[src/rtl/ring_slot_scheduler_if.sv]
// ring_slot_scheduler_if: request/grant bundle between requesters and the slot scheduler.
interface ring_slot_scheduler_if #(
    parameter int WIDTH = 4,
    parameter int ID_W  = $clog2(WIDTH)
);
    logic [WIDTH-1:0] i_req;
    logic             i_done;
    logic [WIDTH-1:0] o_gnt;
    logic             o_gnt_valid;
    logic [ID_W-1:0]  o_gnt_id;
    logic             o_timeout;
    modport master (output i_req, i_done, input o_gnt, o_gnt_valid, o_gnt_id, o_timeout);
    modport slave  (input i_req, i_done, output o_gnt, o_gnt_valid, o_gnt_id, o_timeout);
endinterface

[src/rtl/ring_slot_scheduler.sv]
// ring_slot_scheduler: grants the requester under the ring pointer for at most MAX_HOLD cycles, then advances the ring.
module ring_slot_scheduler #(
    parameter int WIDTH    = 4,
    parameter int MAX_HOLD = 8,
    parameter int ID_W     = $clog2(WIDTH),
    parameter int HOLD_W   = $clog2(MAX_HOLD + 1)
) (
    input  logic                   i_clk,
    input  logic                   i_rst_n,
    input  logic [WIDTH-1:0]       i_ring_slot,
    output logic                   o_ring_enable,
    output logic                   o_onehot_err,
    ring_slot_scheduler_if.slave   bus
);
    localparam logic [1:0] S_IDLE  = 2'd0;
    localparam logic [1:0] S_SCAN  = 2'd1;
    localparam logic [1:0] S_GRANT = 2'd2;
    logic [1:0]        r_state;
    logic [WIDTH-1:0]  r_gnt;
    logic              r_gnt_valid;
    logic [ID_W-1:0]   r_gnt_id;
    logic [HOLD_W-1:0] r_hold;
    logic              r_onehot_err;
    logic              w_onehot, w_any, w_hit, w_last, w_own, w_release;
    logic [ID_W-1:0]   w_slot_id;
    assign w_onehot  = (i_ring_slot != '0) && ((i_ring_slot & (i_ring_slot - WIDTH'(1))) == '0);
    assign w_any     = |bus.i_req;
    assign w_hit     = w_onehot & |(i_ring_slot & bus.i_req);
    assign w_last    = r_hold == HOLD_W'(MAX_HOLD - 1);
    assign w_own     = bus.i_req[r_gnt_id];
    assign w_release = bus.i_done | ~w_own | w_last;
    assign o_ring_enable = (r_state == S_SCAN)  ? (w_any & ~w_hit) :
                           (r_state == S_GRANT) ? w_release : 1'b0;
    assign bus.o_timeout   = (r_state == S_GRANT) & w_last & ~bus.i_done & w_own;
    assign bus.o_gnt       = r_gnt;
    assign bus.o_gnt_valid = r_gnt_valid;
    assign bus.o_gnt_id    = r_gnt_id;
    assign o_onehot_err    = r_onehot_err;
    always_comb begin
        w_slot_id = '0;
        for (int i = 0; i < WIDTH; i++)
            if (i_ring_slot[i]) w_slot_id = ID_W'(i);
    end
    // Grant id is kept after release; only o_gnt/o_gnt_valid drop.
    always_ff @(posedge i_clk or negedge i_rst_n) begin
        if (!i_rst_n) begin
            r_state      <= S_IDLE;
            r_gnt        <= '0;
            r_gnt_valid  <= 1'b0;
            r_gnt_id     <= '0;
            r_hold       <= '0;
            r_onehot_err <= 1'b0;
        end else begin
            r_onehot_err <= r_onehot_err | ~w_onehot;
            case (r_state)
                S_IDLE: if (w_any) r_state <= S_SCAN;
                S_SCAN: begin
                    if (!w_any) r_state <= S_IDLE;
                    else if (w_hit) begin
                        r_state     <= S_GRANT;
                        r_gnt       <= i_ring_slot;
                        r_gnt_id    <= w_slot_id;
                        r_gnt_valid <= 1'b1;
                        r_hold      <= '0;
                    end
                end
                S_GRANT: begin
                    if (w_release) begin
                        r_state     <= S_SCAN;
                        r_gnt       <= '0;
                        r_gnt_valid <= 1'b0;
                    end else r_hold <= r_hold + HOLD_W'(1);
                end
                default: r_state <= S_IDLE;
            endcase
        end
    end
endmodule

[src/flat_wrapper.sv]
// flat-port wrapper written by rule: the top's interface ports become plain ports
module ring_slot_scheduler_flat 
#(
    parameter int WIDTH    = 4,
    parameter int MAX_HOLD = 8,
    parameter int ID_W     = $clog2(WIDTH),
    parameter int HOLD_W   = $clog2(MAX_HOLD + 1)
)
  (i_clk, i_rst_n, i_ring_slot, o_ring_enable, o_onehot_err, bus_i_req, bus_i_done, bus_o_gnt, bus_o_gnt_valid, bus_o_gnt_id, bus_o_timeout);
  ring_slot_scheduler_if #(.WIDTH(WIDTH), .ID_W(ID_W)) bus_i ();
  input  logic i_clk;
  input  logic i_rst_n;
  input  logic [WIDTH-1:0] i_ring_slot;
  output logic o_ring_enable;
  output logic o_onehot_err;
  input wire logic [$bits(bus_i.i_req)-1:0] bus_i_req;
  input wire logic [$bits(bus_i.i_done)-1:0] bus_i_done;
  output wire logic [$bits(bus_i.o_gnt)-1:0] bus_o_gnt;
  output wire logic [$bits(bus_i.o_gnt_valid)-1:0] bus_o_gnt_valid;
  output wire logic [$bits(bus_i.o_gnt_id)-1:0] bus_o_gnt_id;
  output wire logic [$bits(bus_i.o_timeout)-1:0] bus_o_timeout;
  assign bus_i.i_req = bus_i_req;
  assign bus_i.i_done = bus_i_done;
  assign bus_o_gnt = bus_i.o_gnt;
  assign bus_o_gnt_valid = bus_i.o_gnt_valid;
  assign bus_o_gnt_id = bus_i.o_gnt_id;
  assign bus_o_timeout = bus_i.o_timeout;
  ring_slot_scheduler #(.WIDTH(WIDTH), .MAX_HOLD(MAX_HOLD), .ID_W(ID_W), .HOLD_W(HOLD_W)) u_core (.i_clk(i_clk), .i_rst_n(i_rst_n), .i_ring_slot(i_ring_slot), .o_ring_enable(o_ring_enable), .o_onehot_err(o_onehot_err), .bus(bus_i));
endmodule
[config.mk]
export PLATFORM = asap7
export DESIGN_NAME = ring_slot_scheduler_flat
export DESIGN_NICKNAME = d
export VERILOG_FILES = /design/src/rtl/ring_slot_scheduler_if.sv /design/src/rtl/ring_slot_scheduler.sv /design/src/flat_wrapper.sv
export SDC_FILE = /design/constraint.sdc
export NUM_CORES = 1
export LEC_CHECK = 0
export BUFFER_PORTS_ARGS = -buffer_cell BUFx2_ASAP7_75t_R
export CAP_MARGIN = 20
export CORE_ASPECT_RATIO = 0.6
export CORE_UTILIZATION = 50
export CORNER = BC
export CTS_CLUSTER_DIAMETER = 25
export DETAILED_ROUTE_END_ITERATION = 6
export MAX_ROUTING_LAYER = M5
export PLACE_DENSITY_LB_ADDON = 0.12
export SYNTH_ARGS = -nofsm -noshare
export SYNTH_HDL_FRONTEND = slang
export SYNTH_SLANG_ARGS = --single-unit
[constraint.sdc]
# times in ps, capacitances in fF
create_clock -name i_clk -period 160 [get_ports i_clk]
set_input_delay 8 -clock i_clk [delete_from_list [all_inputs] [get_ports i_clk]]
set_output_delay 8 -clock i_clk [all_outputs]
set_load 3 [all_outputs]
==> flow_summary_export.csv, run 1 <==
group,metric,value,unit
pwr,leakagePower,10.2,nW
critical_path,arrival,174,ps
route,ant_nets,0,
cells_and_area,fillers,165,
synth,yosysMostFrequentCell,"DFFASRHQNx1",
sta,finalHoldViolCount,0,
clock_tree,clk_pin_slew,17,ps
sta,tightestPinTransition,46.8,ps
synth,synthSimpleGateAreaFrac,0.239,
synth,synthArstFlopShare,1.00,
route,routed_wl,306,microns
worst_hold_path,hold_path.class,"in2reg",
floorplanning,ios,21,
clock_tree,cts_root_buf,"BUFx2",
synth,synth_compound_area_frac,0.276,
clock_tree,cts_max_level,1,
route,wl_per_cell,1.68,microns
synth,synthXorXnorAreaFrac,0.0236,
route,wl_m2,128,microns
global_route,grt.total_usage,0.0992,
critical_path,path_max_fanout,4,
status,failed_checks,"setup timing",
route,via_per_inst,6.29,
cells_and_area,stdcell_area,18.8,sq um
route,wl_m3,144,microns
global_route,overflow,0,
critical_path,crit_required,152,ps
pwr,ir_drop,7.34,mV
clock_tree,cts_num_sinks,14,
clock_tree,clock_latency,30,ps
job,drv_cap,0,
clock_tree,numCtsBuffers,3,
floorplanning,start_util,0.512,
cells_and_area,nNetsFinal,165,
synth,synth_comb_area_leader,"compound AO/OA/AOI/OAI gates",
route,highest_layer,"M5",
route,drc_errors,0,
synth,synthTopCellsByCount,"DFFASRHQNx1 (14), INVx1 (13), AND2x2 (8), AOI211x1 (6), AO21x1 (5)",
floorplanning,die_w,8.89,microns
synth,syn_area,14.2,sq um
place,port_buffers,20,
clock_tree,cts.path.max_buffers,2,
floorplanning,dieHeight,6.13,microns
sta,clock_skew,1.95,ps
sta,fmax,5480,MHz
place,placed_area,18.0,sq um
sta,finalSetupViolations,12,
route,vias,1145,
sta,rsz0062_at_grt,"true",
floorplanning,core,27.8,sq um
clock_tree,cts_tree,"done",
sta,finalHoldWorstSlack,1.23,ps
cells_and_area,antenna_cells,0,
floorplanning,fp-row-count,15,
synth,seq_area_frac_synth,0.373,
place,gp_congestion,0.529,
critical_path,worstSetupStartpointType,"flip-flop",
global_route,grt_pass1_wl,504,microns
synth,synthTopCellsByArea,"DFFASRHQNx1 (37%), AOI211x1 (7.4%), AND2x2 (4.9%)",
cells_and_area,syn_to_final_growth,32.0,%
sta,period_share,1.14,
synth,synth-adder-area-share,0,
route,dr.first_iter.drc_count,19,
route,drt_pre_antenna_iters,3,
critical_path,end_kind,"output port",
synth,synth_top_area_frac,0.373,
global_route,grt_max_degree,15,
sta,period_minus_slack,182,ps
synth,syn_area_per_cell,0.144,sq um
cells_and_area,utilization,0.676,
floorplanning,die_area,54.5,sq um
synth,ys.flop_type,"DFFASRHQNx1",
sta,max_slew_margin,0.854,
critical_path,crit_type,"reg2out",
status,outcome,"finished, violations left",
synth,yosysWarnings,1,
cells_and_area,drive_gt1_frac,0.467,
synth,yosysUniqueCellTypes,34,
place,place_ws,-4.81,ps
synth,ys_seq_elements,14,
synth,synthCells,99,
sta,setup_ws,-22.4,ps
pwr,p_per_area,35000,nW/um^2
synth,yosys.area.top_type,"DFFASRHQNx1",
sta,slew_viol_final,0,
place,place.detailed.hpwl,238,microns
global_route,grt_pass1_vias,1065,
route,route.m4.wl,23,microns
[sequential cells by signal, summed over array words and instances, names as in the netlist]
name                    cells
u_core.o_onehot_err         1
u_core.r_hold               4
u_core.bus.o_gnt_valid      1
u_core.r_state              2
u_core.bus.o_gnt_id         2
u_core.bus.o_gnt            4
[layout make-up]
type | count | area [sq um] | area share
well taps | 30 | 0.875 | 0.0466
tie cells | 14 | 0.612 | 0.0326
clock buffers | 3 | 0.219 | 0.0116
repair buffers | 42 | 3.44 | 0.183
inverters | 14 | 0.642 | 0.0342
flip-flops and latches | 14 | 5.31 | 0.283
multi-input cells | 65 | 7.68 | 0.409
[kinds of logic after synthesis]
logic type                after synthesis
DFF                                    14
xor gates and xnor gates                2
buffers and inverters                  19
AOI/OAI and AO/OA                      28
other                                   1
and+or+nand+nor                        35
[routing by layer]
| layer | up-vias | GRT usage |
|---|---|---|
| M6 | 0 | - |
| M4 | 15 | 0.0237 |
| M7 | - | - |
| M1 | 446 | - |
| M5 | 0 | 0.0189 |
| M2 | 620 | 0.182 |
| M3 | 64 | 0.145 |
[metrics by stage]
step / cells / setup TNS (ps) / total power [mW]
after floorplan: 112 / -4.66 / 0.471
after global placement: 173 / -0.804 / 0.574
after detailed placement: 173 / -16.3 / 0.581
after CTS: 182 / -119 / 0.658
after global routing: 182 / -185 / 0.679
final: 182 / -124 / 0.657
[cell usage in the layout, fill, tap and decap left out, types with 4 or more instances in the layout]
cell type    instances
BUFx2               23
BUFx3               21
DFFASRHQNx1         14
TIEHIx1             14
INVx1               12
AND2x2               8
AOI211x1             6
OR3x1                4
AND3x1               4
AO21x1               4
NAND2x1              4
[timing repair]
action                                 in CTS  in global routing
pin swaps                                   8                  3
setup buffers                               4                  0
hold buffers                                2                  0
setup endpoints to repair                   7                 12
endpoints found under the hold margin      14                  0
gates resized for setup                     3                  0
[path summary, 6_finish.rpt]
kind,from,to,slack [ps],cells after the start
min in group asynchronous,i_rst_n,u_core.bus.o_gnt_id[1],3,3
worst min-delay path,i_ring_slot[1],u_core.bus.o_gnt[1],1,2
worst max-delay path,u_core.bus.o_gnt_id[0],bus_o_timeout,-22,6
worst max register to register,u_core.bus.o_gnt_id[0],u_core.r_hold[0],-13,7
max in group asynchronous,i_rst_n,u_core.bus.o_gnt[3],146,3
worst min register to register,u_core.o_onehot_err,u_core.o_onehot_err,37,1
[power by group]
group	total [mW]	internal (mW)	switching, mW
Sequential	0.219	0.181	0.0378
Combinational	0.373	0.186	0.187
Clock	0.0648	0.0255	0.0393
Total	0.657	0.392	0.264
[critical path, stage by stage (launching register included)]
cell         delay, ps
DFFASRHQNx1         49
INVx2               13
AOI211x1            17
OR3x2               28
BUFx3               14
NOR2x1               6
BUFx3               14
Note: power is estimated with default switching activity, not from simulation.
==> inputs of run 2 (changes only) <==
ABC_AREA = 1   (was not set)
==> run 2 against run 1 <==
Against the previous run: the run still ends with setup timing unresolved; wire length is 14% lower; sequential cell count stayed put; total power is 16% higher; synthesized cell count is 14% higher; sequential power is 7% lower; synthesized area is 3.4% higher; sequential share of layout area is 2.4 points lower; utilization is 5.1 points higher; clock skew is 0.47 ps higher; die area is 2.4% higher; register-to-register slack worse by 13 ps; design area is 9.2% higher; critical path type unchanged; largest power group unchanged.
==> flow_summary_export.csv, run 2 <==
group,metric,value,unit
critical_path,arrival,183,ps
route,vias,1103,
cells_and_area,regArea,5.31,sq um
place,gp_congestion,0.521,
sta,tightestPinTransition,51.7,ps
worst_hold_path,hold_path.class,"in2async",
synth,ys_seq_elements,14,
synth,synthTopCellsByArea,"DFFASRHQNx1 (36%), NOR2x1 (10%), AOI21x1 (7.9%)",
route,via_per_inst,5.43,
status,failed_checks,"setup timing",
global_route,grt_pass1_vias,1042,
route,routed_wl,262,microns
synth,synthArstFlopShare,1.00,
critical_path,crit_start,"u_core.bus.o_gnt_id[0]",
synth,synth_top_area_frac,0.361,
route,highest_layer,"M5",
cells_and_area,multiInputGateArea,8.38,sq um
floorplanning,core,28.2,sq um
cells_and_area,syn_to_final_growth,39.4,%
critical_path,crit_required,152,ps
sta,finalHoldWorstSlack,1.96,ps
pwr,leakagePower,11.8,nW
critical_path,r2r-end,"u_core.r_hold[0]",
clock_tree,cts.path.max_buffers,2,
synth,synthCells,113,
clock_tree,cts_root_buf,"BUFx2",
route,dr.first_iter.drc_count,17,
sta,period_share,1.19,
clock_tree,cts_num_sinks,14,
sta,clock_skew,2.42,ps
route,route.m4.wl,17,microns
critical_path,worstSetupStartpointType,"flip-flop",
critical_path,crit_type,"reg2out",
critical_path,crit_end,"o_ring_enable",
floorplanning,die_w,9.00,microns
synth,synthTopCellsByCount,"INVx1 (19), NOR2x1 (17), DFFASRHQNx1 (14), NAND2x1 (13), AOI21x1 (10)",
place,place.detailed.hpwl,212,microns
sta,finalHoldViolCount,0,
cells_and_area,drive_gt1_frac,0.393,
job,drv_cap,0,
synth,seq_area_frac_synth,0.361,
synth,ys.flop_type,"DFFASRHQNx1",
floorplanning,die_area,55.8,sq um
cells_and_area,final_common_cell,"BUFx2",
sta,rsz0062_at_grt,"true",
place,port_buffers,20,
floorplanning,ios,21,
sta,fmax,5250,MHz
cells_and_area,fillers,161,
route,drt_pre_antenna_iters,2,
floorplanning,start_util,0.521,
clock_tree,numCtsBuffers,3,
route,ant_nets,0,
critical_path,path_max_fanout,6,
cells_and_area,layout_common_cells,"BUFx2 (23), BUFx3 (21), INVx1 (19), NOR2x1 (15)",
synth,yosysUniqueCellTypes,24,
synth,syn_area,14.7,sq um
sta,setup_ws,-30.6,ps
clock_tree,clock_latency,32,ps
sta,tns,-245,ps
global_route,grt.total_usage,0.0869,
global_route,grt_max_degree,15,
sta,finalSetupViolations,13,
synth,yosysWarnings,1,
cells_and_area,nNetsFinal,185,
clock_tree,clk_pin_slew,20,ps
route,wl_m3,115,microns
floorplanning,dieHeight,6.20,microns
floorplanning,fp-row-count,15,
critical_path,rr_startpoint,"u_core.bus.o_gnt_id[0]",
clock_tree,cts_tree,"done",
global_route,overflow,0,
synth,yosys.area.top_type,"DFFASRHQNx1",
pwr,p_per_area,37200,nW/um^2
sta,max_slew_margin,0.838,
critical_path,end_kind,"output port",
pwr,ir_drop,7.63,mV
sta,slew_viol_final,0,
synth,yosysMostFrequentCell,"INVx1",
route,wl_per_cell,1.29,microns
status,outcome,"finished, violations left",
critical_path,rrSetupSlack,-26,ps
sta,period_minus_slack,191,ps
route,drc_errors,0,
global_route,grt_pass1_wl,451,microns
cells_and_area,antenna_cells,0,
synth,syn_area_per_cell,0.130,sq um
critical_path,r2r_cells,10,
route,wl_m2,121,microns
clock_tree,cts_max_level,1,
## run 2: cell count changes in the layout (fill, tap and decap cells not counted), moves of 4 or more
| cell | previous run | this run |
|---|---|---|
| AOI211x1 | 6 | 0 |
| AND2x2 | 8 | 3 |
| NAND3x1 | 0 | 5 |
| OAI21x1 | 1 | 7 |
| AOI21x1 | 1 | 10 |
| OR3x1 | 4 | 0 |
| INVx1 | 12 | 19 |
| NAND2x1 | 4 | 11 |
| NOR2x2 | 0 | 5 |
| NOR2x1 | 3 | 15 |
## run 2: timing repair
item | 4_1_cts | 5_1_grt
hold buffers | 2 | 0
resized for setup | 7 | 1
hold endpoints to repair | 14 | 0
setup buffers | 3 | 4
setup endpoints to repair | 11 | 15
pin swaps | 8 | 4
## run 2: cells by family after synthesis
kind of cell,share of synthesized area
AO/OA/AOI/OAI,0.210
XOR/XNOR,0.0109
buffers and inverters,0.0902
flip-flops,0.361
other,0.00297
AND/OR/NAND/NOR,0.325
## run 2: critical path: stages, from the launching register on
cell,delay (ps)
DFFASRHQNx1,44
BUFx6f,18
INVx8,7
NOR2x2,8
NOR2x1,9
OAI21x1,13
OAI21x1,12
BUFx6f,16
NAND2x2,7
BUFx6f,13
## run 2: metal layers
metal  vias up  global-route usage
M7           -                   -
M6           0                   -
M5           0              0.0177
M4           9              0.0243
M3          43               0.110
M2         593               0.175
M1         458                   -
## run 2: metrics by stage
step	power, mW	worst slack, ps	util	instance area, sq um	std cells
after floorplan	0.501	-21.9	-	15.4	126
after global placement	0.617	-7.31	0.674	19.0	190
after detailed placement	0.620	-9.87	0.674	19.0	190
after CTS	0.748	-29.8	0.714	20.1	199
after global routing	0.792	-36.3	0.727	20.5	203
final	0.763	-30.6	0.727	20.5	203
## run 2: how the worst min path moves through the flow
| stage | from | endpoint | cells past startpoint |
|---|---|---|---|
| floorplan | i_rst_n | u_core.bus.o_gnt[0] | 0 |
| global placement | i_rst_n | u_core.bus.o_gnt[0] | 1 |
| detailed placement | i_rst_n | u_core.bus.o_gnt[0] | 1 |
| CTS | i_rst_n | u_core.bus.o_gnt_id[1] | 3 |
| global route | i_rst_n | u_core.bus.o_gnt[3] | 3 |
| finish | i_rst_n | u_core.bus.o_gnt[3] | 3 |
## run 2: power by group
part / internal [mW] / total, mW / leakage (nW) / switching (mW)
Clock: 0.0533 / 0.0994 / 0.283 / 0.0460
Combinational: 0.210 / 0.461 / 9.91 / 0.251
Sequential: 0.181 / 0.203 / 1.61 / 0.0220
## run 2: layout make-up
cell class	instances	share of cell area
Multi-Input combinational cell	74	0.409
Timing Repair Buffer	45	0.188
Tie cell	14	0.0299
Tap cell	30	0.0426
Inverter	22	0.0533
Sequential cell	14	0.259
Clock buffer	4	0.0192
